### config.mk
export PLATFORM = ihp-sg13g2
export DESIGN_NAME = joypad_port
export DESIGN_NICKNAME = d
export VERILOG_FILES = /design/src/rtl/joypad_pkg.sv /design/src/rtl/joypad_shift.sv /design/src/rtl/joypad_port.sv
export SDC_FILE = /design/constraint.sdc
export NUM_CORES = 1
export LEC_CHECK = 0
export ABC_CLOCK_PERIOD_IN_PS = 4100
export CORE_ASPECT_RATIO = 1.25
export CORE_MARGIN = 24
export CORE_UTILIZATION = 25
export CTS_CLUSTER_SIZE = 5
export DETAILED_ROUTE_END_ITERATION = 10
export DONT_BUFFER_PORTS = 1
export SLEW_MARGIN = 10
export SYNTH_ARGS = -nofsm -noshare
export SYNTH_HDL_FRONTEND = slang
export SYNTH_SLANG_ARGS = --single-unit
export TNS_END_PERCENT = 20
### constraint.sdc
create_clock -name clk -period 4.1 [get_ports clk]
set_input_delay 1.025 -clock clk [delete_from_list [all_inputs] [get_ports clk]]
set_output_delay 1.025 -clock clk [all_outputs]
set_load 0.05 [all_outputs]
### src/rtl/joypad_pkg.sv
// Shared constants for the NES controller port at $4016/$4017.
package joypad_pkg;
  // Button bit positions inside a pad byte
  localparam int BTN_A      = 0;
  localparam int BTN_B      = 1;
  localparam int BTN_SELECT = 2;
  localparam int BTN_START  = 3;
  localparam int BTN_UP     = 4;
  localparam int BTN_DOWN   = 5;
  localparam int BTN_LEFT   = 6;
  localparam int BTN_RIGHT  = 7;

  // Bits 7:1 of a controller read show the open-bus image
  localparam logic [7:0]  OPEN_BUS = 8'h40;

  localparam logic [15:0] ADDR_P1_DEF   = 16'h4016;
  localparam logic [15:0] ADDR_P2_DEF   = 16'h4017;
  localparam logic [23:0] TURBO_DIV_DEF = 24'd833333;
endpackage

### src/rtl/joypad_shift.sv
// One controller channel: 2-flop synchronizer, 8-bit load/shift register
// and read-end edge detect. With JOYPAD_TURBO_EN an OR mask is applied
// to the synchronized buttons before loading.
module joypad_shift
  import joypad_pkg::*;
(
  input  logic       clk,
  input  logic       reset,
  input  logic       strobe,
  input  logic       rd,
  input  logic [7:0] pad,
`ifdef JOYPAD_TURBO_EN
  input  logic [7:0] turbo_or,
`endif
  output logic       bit_out
);

  logic [7:0] pad_m, pad_s, sh, load_val;
  logic       rd_q;

`ifdef JOYPAD_TURBO_EN
  assign load_val = pad_s | turbo_or;
`else
  assign load_val = pad_s;
`endif

  // Synchronizer, access tracking and the load/shift register
  always_ff @(posedge clk or posedge reset) begin
    if (reset) begin
      pad_m <= 8'h00;
      pad_s <= 8'h00;
      sh    <= 8'h00;
      rd_q  <= 1'b0;
    end else begin
      pad_m <= pad;
      pad_s <= pad_m;
      rd_q  <= rd;
      // Reload beats shifting, so reads under strobe keep showing live A
      if (strobe)
        sh <= load_val;
      else if (rd_q && !rd)
        sh <= {1'b1, sh[7:1]};
    end
  end

  assign bit_out = sh[BTN_A];

endmodule

### src/rtl/joypad_port.sv
// CPU-side responder for the controller registers $4016/$4017.
// Optional turbo buttons are enabled by defining JOYPAD_TURBO_EN.
module joypad_port
  import joypad_pkg::*;
#(
  parameter logic [15:0] ADDR_P1   = ADDR_P1_DEF,
  parameter logic [15:0] ADDR_P2   = ADDR_P2_DEF,
  parameter logic [23:0] TURBO_DIV = TURBO_DIV_DEF
) (
  input  logic        clk,
  input  logic        reset,
  input  logic        en,
  input  logic        write,
  input  logic [15:0] addr,
  input  logic [7:0]  din,
  output logic [7:0]  dout,
  input  logic [7:0]  pad1,
  input  logic [7:0]  pad2,
`ifdef JOYPAD_TURBO_EN
  input  logic [1:0]  pad1_turbo,
  input  logic [1:0]  pad2_turbo,
`endif
  output logic        strobe
);

  logic rd1, rd2, wr_strobe, bit1, bit2;
  logic unused_din;

  assign unused_din = ^din[7:1];
  assign rd1        = en && !write && (addr == ADDR_P1);
  assign rd2        = en && !write && (addr == ADDR_P2);
  assign wr_strobe  = en && write && (addr == ADDR_P1);

  // Strobe latch, written only through $4016
  always_ff @(posedge clk or posedge reset) begin
    if (reset)          strobe <= 1'b0;
    else if (wr_strobe) strobe <= din[0];
  end

`ifdef JOYPAD_TURBO_EN
  logic [1:0]  t1_m, t1_s, t2_m, t2_s;
  logic [23:0] turbo_cnt;
  logic        phase;
  logic [7:0]  t1_or, t2_or;

  // Turbo synchronizers and free-running phase divider
  always_ff @(posedge clk or posedge reset) begin
    if (reset) begin
      t1_m      <= 2'b00;
      t1_s      <= 2'b00;
      t2_m      <= 2'b00;
      t2_s      <= 2'b00;
      turbo_cnt <= 24'd0;
      phase     <= 1'b0;
    end else begin
      t1_m <= pad1_turbo;
      t1_s <= t1_m;
      t2_m <= pad2_turbo;
      t2_s <= t2_m;
      if (turbo_cnt == TURBO_DIV - 24'd1) begin
        turbo_cnt <= 24'd0;
        phase     <= ~phase;
      end else begin
        turbo_cnt <= turbo_cnt + 24'd1;
      end
    end
  end

  // Turbo bits only ever add presses on A/B while phase is high
  always_comb begin
    t1_or        = 8'h00;
    t2_or        = 8'h00;
    t1_or[BTN_A] = t1_s[0] & phase;
    t1_or[BTN_B] = t1_s[1] & phase;
    t2_or[BTN_A] = t2_s[0] & phase;
    t2_or[BTN_B] = t2_s[1] & phase;
  end
`endif

  joypad_shift u_p1 (
    .clk     (clk),
    .reset   (reset),
    .strobe  (strobe),
    .rd      (rd1),
    .pad     (pad1),
`ifdef JOYPAD_TURBO_EN
    .turbo_or(t1_or),
`endif
    .bit_out (bit1)
  );

  joypad_shift u_p2 (
    .clk     (clk),
    .reset   (reset),
    .strobe  (strobe),
    .rd      (rd2),
    .pad     (pad2),
`ifdef JOYPAD_TURBO_EN
    .turbo_or(t2_or),
`endif
    .bit_out (bit2)
  );

  // Read data mux; zero when this block is not being read
  always_comb begin
    dout = 8'h00;
    if (rd1)      dout = OPEN_BUS | {7'b0, bit1};
    else if (rd2) dout = OPEN_BUS | {7'b0, bit2};
  end

endmodule

==> flow_metrics.tcl, run 1 <==
set metrics [dict create \
    fill_cells 913 \
    leakagePower_nw 638 \
    r2r-end "u_p2.sh[5]$_DFFE_PP0P_" \
    startpoint_type "primary input" \
    cts_resized 0 \
    dp_slack_ns 1.07 \
    ir_worst_vdd_uv 1550 \
    via_count 1134 \
    finalSetupViolCount 0 \
    avgViaCountPerCell 6.10 \
    yosysMostFrequentCell "dfrbpq_1" \
    cts_buffer_depth 2 \
    hold_buffers 0 \
    multiInputGateArea_sq_um 789 \
    tapCellCount 0 \
    drtIter0Drc 77 \
    die_h_um 181 \
    r2r-start "strobe$_DFFE_PP0P_" \
    ff2ff_setup_slack_ns 3.02 \
    fin_crit_ns 3.03 \
    drt_first_pass_iters 4 \
    period_share 0.739 \
    slew_violations 0 \
    clock_skew_ns 0.00473 \
    ff_latch_area_sq_mm 0.00250 \
    ios 53 \
    p_sw_w 0.000116 \
    final_hold_viol_count 0 \
    die_x_um 155 \
    yosys-top-cells-count "51 x dfrbpq_1, 18 x inv_1, 16 x a21oi_1, 16 x o21ai_1, 15 x and2_1" \
    grt_pass1_wl_mm 7.96 \
    cpPeakStageDelay_ns 0.35 \
    clkPwrFrac 0.211 \
    routed_wl_mm 5.16 \
    clkLatencyLatePin_ns 0.23 \
    min_from "u_p1.pad_m[5]$_DFF_PP0_" \
    grt_pass1_vias 1200 \
    holdPathStages 0 \
    synth_seq_cells 51 \
    cp_data_required_time_ns 3.07 \
    synthTopCellsByArea "dfrbpq_1 70%, a22oi_1 4.3%, a21oi_1 4.1%" \
    io_buffers 0 \
    drt.antenna.violating_nets 0 \
    power_frac_seq 0.770 \
    yosysTopAreaCell "dfrbpq_1" \
    max_slew.worst_pin.slew_ns 0.325 \
    fp.coreArea_sq_mm 0.0137 \
    grt_max_degree 9 \
    hp-class "register to register" \
    ys_warn_count 1 \
    cts.sinks 51 \
    p_sw_frac 0.132 \
    synth_top_area_frac 0.702 \
    setup_ws_ns 1.07 \
    cap_violations 0 \
    relSlewSlack 0.871 \
    max_freq_ghz 0.330 \
    crit_fanout 4 \
    drv_fanout 0 \
    end_kind "output port" \
    antenna_found_initial 0 \
    critPathTopFamily "simple AND/OR/NAND/NOR gates" \
    synth_area_per_cell_sq_um 21.6 \
    powerDensity_mw_per_mm2 234 \
    clkSlewWorstSetupHoldPaths_ns 0.05 \
    dominantRegCellSynth "dfrbpq_1" \
    netlist_area_sq_mm 0.00356 \
    cts_setup_buffers 0 \
    criticalPathCategory "primary input to output port" \
    drt-wirelength-per-cell_um 27.7 \
    seq_area_frac_synth 0.702 \
    yosys.cell_types.count 18 \
    status "finished clean" \
    place_congestion 0.570 \
    diodes 0 \
    cpMostUsedCell "and4_1" \
    track_usage 0.0264 \
    cts_tree "built" \
    combinationalPowerShare 0.020 \
    power_w 0.000877 \
    synth_cells 165 \
    syn_to_final_growth_pct 5.45 \
    gr-total-overflow 0 \
    critPathSlowestCell "and4_1" \
    htreeDepth 3 \
    worstPathCellList "nor4_2, and4_1, and4_1, and2_1" \
    rsz0062_at_grt "no" \
    cp.arrival_ns 2.01 \
    hold_end "u_p1.load_val[5]$_DFF_PP0_" \
    r2r_cells 4 \
    cts_buffers 9 \
    drive_gt1_frac 0.0860 \
    drcViolationCount 0 \
    final_net_count 227 \
    path_buf_inv 0 \
    final.setup.tns_ns 0 \
    internal_power_w 0.000761 \
    start_util 0.260 \
    dp_hpwl_mm 3.94 \
    root_buffer "buf_4" \
    row_count 34 \
    dieArea_sq_mm 0.0281 \
]
[worst max-delay path by stage]
stage	slack, ns	depth (start not counted)	startpoint	end
floorplan	1.14	4	addr[11]	dout[0]
global placement	1.08	4	addr[11]	dout[0]
detailed placement	1.07	4	addr[11]	dout[0]
CTS	1.06	4	addr[11]	dout[0]
global route	1.02	4	addr[11]	dout[0]
finish	1.07	4	addr[11]	dout[0]
[cells by family after synthesis]
family	Yosys count	synth area share
muxes	2	0.0102
other	1	0.00204
AOI/OAI and AO/OA	46	0.124
buffers and inverters	36	0.0744
DFF	51	0.702
and+or+nand+nor	29	0.0872
[through the flow]
stage | util | instance area [sq um] | hold WS (ns) | cells
CTS | 0.274 | 3750 | 0.193 | 186
floorplan | - | 3600 | 0.184 | 170
global route | 0.274 | 3750 | 0.199 | 186
detailed placement | 0.263 | 3600 | 0.184 | 172
finish | 0.274 | 3750 | 0.193 | 186
global placement | 0.263 | 3600 | 0.184 | 172
[worst register-to-register path: stages (launching register included)]
cell,delay [ns]
dfrbpq_1,0.39
buf_1,0.22
buf_1,0.20
a21oi_1,0.06
a22oi_1,0.08
[area by class of cell]
class	instances	share of cell area
sequential	51	0.666
clock buffer	9	0.0348
inverter	22	0.0396
clock inverter	5	0.00725
multi-input combinational	77	0.210
timing repair buffer	16	0.0309
tie	6	0.0116
[registers in the layout, indices dropped and copies added, names as in the netlist]
signal         flops
strobe             1
u_p1.load_val      8
u_p1.pad_m         8
u_p1.rd_q          1
u_p1.sh            8
u_p2.load_val      8
u_p2.pad_m         8
u_p2.rd_q          1
u_p2.sh            8
[cells in the final DEF (no fill, tap or decap)]
master / n
a21oi_1: 16
a22oi_1: 14
and2_1: 15
and4_1: 2
buf_1: 16
buf_4: 9
dfrbpq_1: 51
inv_1: 23
inv_2: 2
inv_8: 2
mux2_1: 2
nand2_1: 2
nand4_1: 3
nor2_1: 2
nor2b_1: 2
nor4_2: 3
o21ai_1: 16
tielo: 6
[routing by layer]
metal | part of all wire | wire length, um | global-route usage
Metal5 | 0 | 0 | 0
Metal3 | 0.50 | 2560 | 0.0432
Metal2 | 0.49 | 2530 | 0.0646
Metal4 | 0.013 | 66 | 0
[power groups by stage]
stage	Combinational, W	Clock [W]	Sequential, W
2_1_floorplan	0.0000147	0	0.000683
3_3_place_gp	0.0000169	0	0.000683
3_5_place_dp	0.0000173	0	0.000683
4_1_cts	0.0000173	0.000191	0.000675
5_1_grt	0.0000191	0.000211	0.000675
6_report	0.0000171	0.000185	0.000675
No activity file was read; power rests on OpenSTA's default activity.
==> inputs of run 2 (changes only) <==
Settings changed: ABC_CLOCK_PERIOD_IN_PS 4100 to 2900.
Clock period 4.1 ns to 2.9 ns, I/O delays scaled along.
==> run 2 against run 1 <==
  * Clock skew rose by 0.0011 ns
  * Sequential share of layout area fell by 0.13 points
  * Highest routed layer unchanged
  * Critical endpoint unchanged
  * Critical path depth did not move
==> flow_metrics.tcl, run 2 (same netlist as run 1, synthesis figures left out) <==
set metrics [dict create \
    final_cell_mix "51 x dfrbpq_1, 23 x inv_1, 17 x buf_1, 16 x o21ai_1, 16 x a21oi_1" \
    finalSetupViolCount 0 \
    die_x_um 155 \
    grt_max_degree 9 \
    slew_violations 0 \
    place_congestion 0.571 \
    rsz0062_at_grt "no" \
    cap_violations 0 \
    gr-total-overflow 0 \
    leakagePower_nw 635 \
    drv_fanout 0 \
    wl_metal2_mm 2.51 \
    fill_cells 923 \
    clock_skew_ns 0.00585 \
    cp.arrival_ns 1.48 \
    max_freq_ghz 0.453 \
    period_share 0.762 \
    dieArea_sq_mm 0.0281 \
    antenna_found_initial 0 \
    dp_hpwl_mm 3.90 \
    cts_resized 0 \
    fp.coreArea_sq_mm 0.0137 \
    diodes 0 \
    final_net_count 228 \
    ir_worst_vdd_uv 2910 \
    tapCellCount 0 \
    final.setup.tns_ns 0 \
    drt-wirelength-per-cell_um 26.9 \
    drtIter0Drc 25 \
    dpl_cell_area_sq_mm 0.00360 \
    clkLatencyLatePin_ns 0.23 \
    ios 53 \
    row_count 34 \
    crit_fanout 4 \
    track_usage 0.0255 \
    via_count 1093 \
    status "finished clean" \
    cts_buffer_depth 2 \
    start_util 0.260 \
    die_h_um 181 \
    relSlewSlack 0.801 \
    hp-class "register to register" \
    fin_crit_ns 2.21 \
    ff_latch_area_sq_mm 0.00250 \
    powerDensity_mw_per_mm2 330 \
    io_buffers 0 \
    drt.antenna.violating_nets 0 \
    drcViolationCount 0 \
    wl_metal3_mm 2.51 \
    drive_gt1_frac 0.0856 \
    multiInputGateArea_sq_um 789 \
    final_common_cell "dfrbpq_1" \
    cts_tree "built" \
    cts_buffers 9 \
    power_w 0.00124 \
    fin_util 0.275 \
    dr_wl_metal4_um 6 \
    clkSlewWorstSetupHoldPaths_ns 0.05 \
    final_hold_viol_count 0 \
    startpoint_type "primary input" \
    hold_buffers 0 \
    routed_wl_mm 5.02 \
    drt_first_pass_iters 4 \
    cts.sinks 51 \
    cts_setup_buffers 0 \
    root_buffer "buf_4" \
    grt_pass1_vias 1192 \
    cp_data_required_time_ns 2.17 \
    avgViaCountPerCell 5.84 \
    htreeDepth 3 \
    syn_to_final_growth_pct 5.66 \
    max_slew.worst_pin.slew_ns 0.499 \
    end_kind "output port" \
    stdcell_area_sq_mm 0.00376 \
    grt_pass1_wl_mm 7.73 \
    criticalPathCategory "primary input to output port" \
]
[run 2: cell count changes in the layout (fill, tap and decap cells not counted)]
| cell | previous run | this run |
|---|---|---|
| buf_1 | 16 | 17 |
[run 2: cell type report]
| cell class | instances | share of cell area |
|---|---|---|
| flip-flops and latches | 51 | 0.664 |
| tie cells | 6 | 0.0116 |
| multi-input cells | 77 | 0.210 |
| repair buffers | 17 | 0.0328 |
| clock buffers | 9 | 0.0347 |
| clock inverters | 5 | 0.00724 |
| inverters | 22 | 0.0396 |
[run 2: worst paths after layout]
path / startpoint / to / slack [ns] / cells after the start
worst max-delay path: addr[11] / dout[0] / 0.69 / 4
worst min-delay path: u_p1.pad_m[0]$_DFF_PP0_ / u_p1.load_val[0]$_DFF_PP0_ / 0.19 / 0
worst max register to register: strobe$_DFFE_PP0P_ / u_p2.sh[4]$_DFFE_PP0P_ / 1.85 / 4
worst min register to register: u_p1.pad_m[0]$_DFF_PP0_ / u_p1.load_val[0]$_DFF_PP0_ / 0.19 / 0
max in group asynchronous: reset / u_p2.sh[2]$_DFFE_PP0P_ / 1.62 / 3
min in group asynchronous: reset / u_p1.load_val[5]$_DFF_PP0_ / 0.76 / 1
[run 2: critical path: stages]
cell    delay (ns)
nor4_2        0.12
and4_1        0.22
and4_1        0.18
and2_1        0.24
[run 2: through the flow]
| step | std cells | setup WS [ns] | hold WS (ns) |
|---|---|---|---|
| 2_1_floorplan | 170 | 0.538 | 0.184 |
| 3_3_place_gp | 173 | 0.702 | 0.184 |
| 3_5_place_dp | 173 | 0.699 | 0.184 |
| 4_1_cts | 187 | 0.696 | 0.195 |
| 5_1_grt | 187 | 0.645 | 0.195 |
| 6_report | 187 | 0.691 | 0.191 |
[run 2: routing by layer]
metal   part of all wire  GRT usage  up-vias
Metal5                 0          0        -
Metal4            0.0012          0        0
Metal3              0.50     0.0438        2
Metal2              0.50     0.0595      462
Metal1                 -          -      629
[run 2: report_power, final]
group          switching (W)  total [W]  internal, W
Sequential        0.00000276   0.000954     0.000952
Combinational      0.0000198  0.0000242   0.00000434
Clock               0.000144   0.000264     0.000119
==> inputs of run 3 (changes only) <==
Settings changed: ABC_CLOCK_PERIOD_IN_PS 2900 to 2000.
Clock period 2.9 ns to 2 ns, I/O delays scaled along.
==> run 3 against run 2 <==
  * Critical path depth unchanged
  * Register-to-register slack worse by 0.96 ns
  * Global-route usage up 0.081 points
  * Clock skew down 0.0030 ns
  * Clock-buffer cell count unchanged
  * Critical path type unchanged
  * Critical endpoint is now dout[6]
  * Largest cell class unchanged
  * Die area unchanged
  * Largest power group unchanged
  * Cell count up 1.6%
  * Cell area up 1.0%
==> flow_metrics.tcl, run 3 (same netlist as run 1, synthesis figures left out) <==
set metrics [dict create \
    syn_to_final_growth_pct 6.73 \
    worstPathCellList "nor4_2, and4_1, and4_1, buf_1" \
    cp_data_required_time_ns 1.50 \
    slew_violations 0 \
    power_w 0.00180 \
    relSlewSlack 0.857 \
    htreeDepth 3 \
    final_net_count 231 \
    path_buf_inv 1 \
    startpoint_type "primary input" \
    critPathTopFamily "simple AND/OR/NAND/NOR gates" \
    drt.antenna.violating_nets 0 \
    max_freq_ghz 0.574 \
    dp_hpwl_mm 3.88 \
    grt_pass1_wl_mm 7.92 \
    grt_max_degree 9 \
    rsz0062_at_grt "no" \
    cpMostUsedCell "and4_1" \
    final.setup.tns_ns 0 \
    holdWs_ns 0.194 \
    die_x_um 155 \
    drcViolationCount 0 \
    cpPeakStageDelay_ns 0.23 \
    dp_slack_ns 0.263 \
    hp-class "register to register" \
    period_share 0.871 \
    multiInputGateArea_sq_um 789 \
    die_h_um 181 \
    dieArea_sq_mm 0.0281 \
    antenna_found_initial 0 \
    cts_buffer_depth 2 \
    hold_buffers 0 \
    diodes 0 \
    crit_fanout 4 \
    clkLatencyLatePin_ns 0.23 \
    track_usage 0.0263 \
    routed_wl_mm 5.06 \
    via_count 1110 \
    ff_latch_area_sq_mm 0.00250 \
    cts.sinks 51 \
    dp_cells 176 \
    ir_worst_vdd_uv 3080 \
    cts_resized 0 \
    start_util 0.260 \
    criticalPathCategory "primary input to output port" \
    max_slew.worst_pin.slew_ns 0.360 \
    fp.coreArea_sq_mm 0.0137 \
    row_count 34 \
    final_hold_viol_count 0 \
    avgViaCountPerCell 5.84 \
    leakagePower_nw 634 \
    setup_ws_ns 0.257 \
    place_congestion 0.567 \
    drv_fanout 0 \
    drtIter0Drc 41 \
    clkSlewWorstSetupHoldPaths_ns 0.04 \
    gr-total-overflow 0 \
    fin_crit_ns 1.74 \
    status "finished clean" \
    final_cell_mix "51 x dfrbpq_1, 23 x inv_1, 19 x buf_1, 16 x o21ai_1, 16 x a21oi_1" \
    clock_skew_ns 0.00282 \
    final_common_cell "dfrbpq_1" \
    grt_pass1_vias 1223 \
    finalSetupViolCount 0 \
    cp.arrival_ns 1.24 \
    drt-wirelength-per-cell_um 26.7 \
    cap_violations 0 \
    end_kind "output port" \
    drive_gt1_frac 0.0895 \
    critPathSlowestCell "and4_1" \
    tapCellCount 0 \
    cts_buffers 9 \
    fill_cells 916 \
    cts_setup_buffers 0 \
    drt_first_pass_iters 4 \
    cts_tree "built" \
    layout.cells.non_filler 190 \
    root_buffer "buf_4" \
    powerDensity_mw_per_mm2 473 \
    ios 53 \
    io_buffers 0 \
]
==> run 3: cell types whose count changed in the layout (fill, tap and decap cells not counted) <==
cell / change
buf_8: +1
buf_1: +2
==> run 3: power by group <==
group,internal (W),total [W],switching [W]
registers,0.00138,0.00138,0.00000396
clock network,0.000173,0.000379,0.000206
logic,0.00000659,0.0000355,0.0000288
total,0.00156,0.00180,0.000238
==> run 3: cell type report <==
| type | count | area share |
|---|---|---|
| flip-flops and latches | 51 | 0.658 |
| multi-input cells | 77 | 0.208 |
| repair buffers | 20 | 0.0425 |
| inverters | 22 | 0.0392 |
| clock buffers | 9 | 0.0344 |
| tie cells | 6 | 0.0115 |
| clock inverters | 5 | 0.00716 |
==> run 3: path summary, 6_finish.rpt <==
path | start | to | slack (ns) | cells past startpoint
min reg2reg | u_p1.pad_m[3]$_DFF_PP0_ | u_p1.load_val[3]$_DFF_PP0_ | 0.19 | 0
max reg2reg | strobe$_DFFE_PP0P_ | u_p2.sh[6]$_DFFE_PP0P_ | 0.89 | 4
min in group asynchronous | reset | u_p1.load_val[3]$_DFF_PP0_ | 0.60 | 2
max | addr[11] | dout[6] | 0.26 | 4
max in group asynchronous | reset | u_p1.pad_m[5]$_DFF_PP0_ | 1.11 | 3
min | u_p1.pad_m[3]$_DFF_PP0_ | u_p1.load_val[3]$_DFF_PP0_ | 0.19 | 0
==> run 3: through the flow <==
stage | utilization | instance area, sq um
detailed placement | 0.266 | 3640
finish | 0.277 | 3800
CTS | 0.277 | 3800
floorplan | - | 3600
global route | 0.277 | 3800
global placement | 0.266 | 3640
==> run 3: worst reg2reg max path, stage delays in order (launching register included) <==
cell,delay [ns]
dfrbpq_1,0.41
buf_1,0.23
buf_1,0.19
a21oi_1,0.06
a22oi_1,0.08
==> run 3: layer usage <==
| layer | vias to the layer above | share of wire | GRT usage | routed length [um] |
|---|---|---|---|---|
| Metal1 | 633 | - | - | - |
| Metal5 | - | 0 | 0 | 0 |
| Metal4 | 0 | 0.0061 | 0 | 31 |
| Metal2 | 471 | 0.50 | 0.0644 | 2550 |
| Metal3 | 6 | 0.49 | 0.0428 | 2480 |
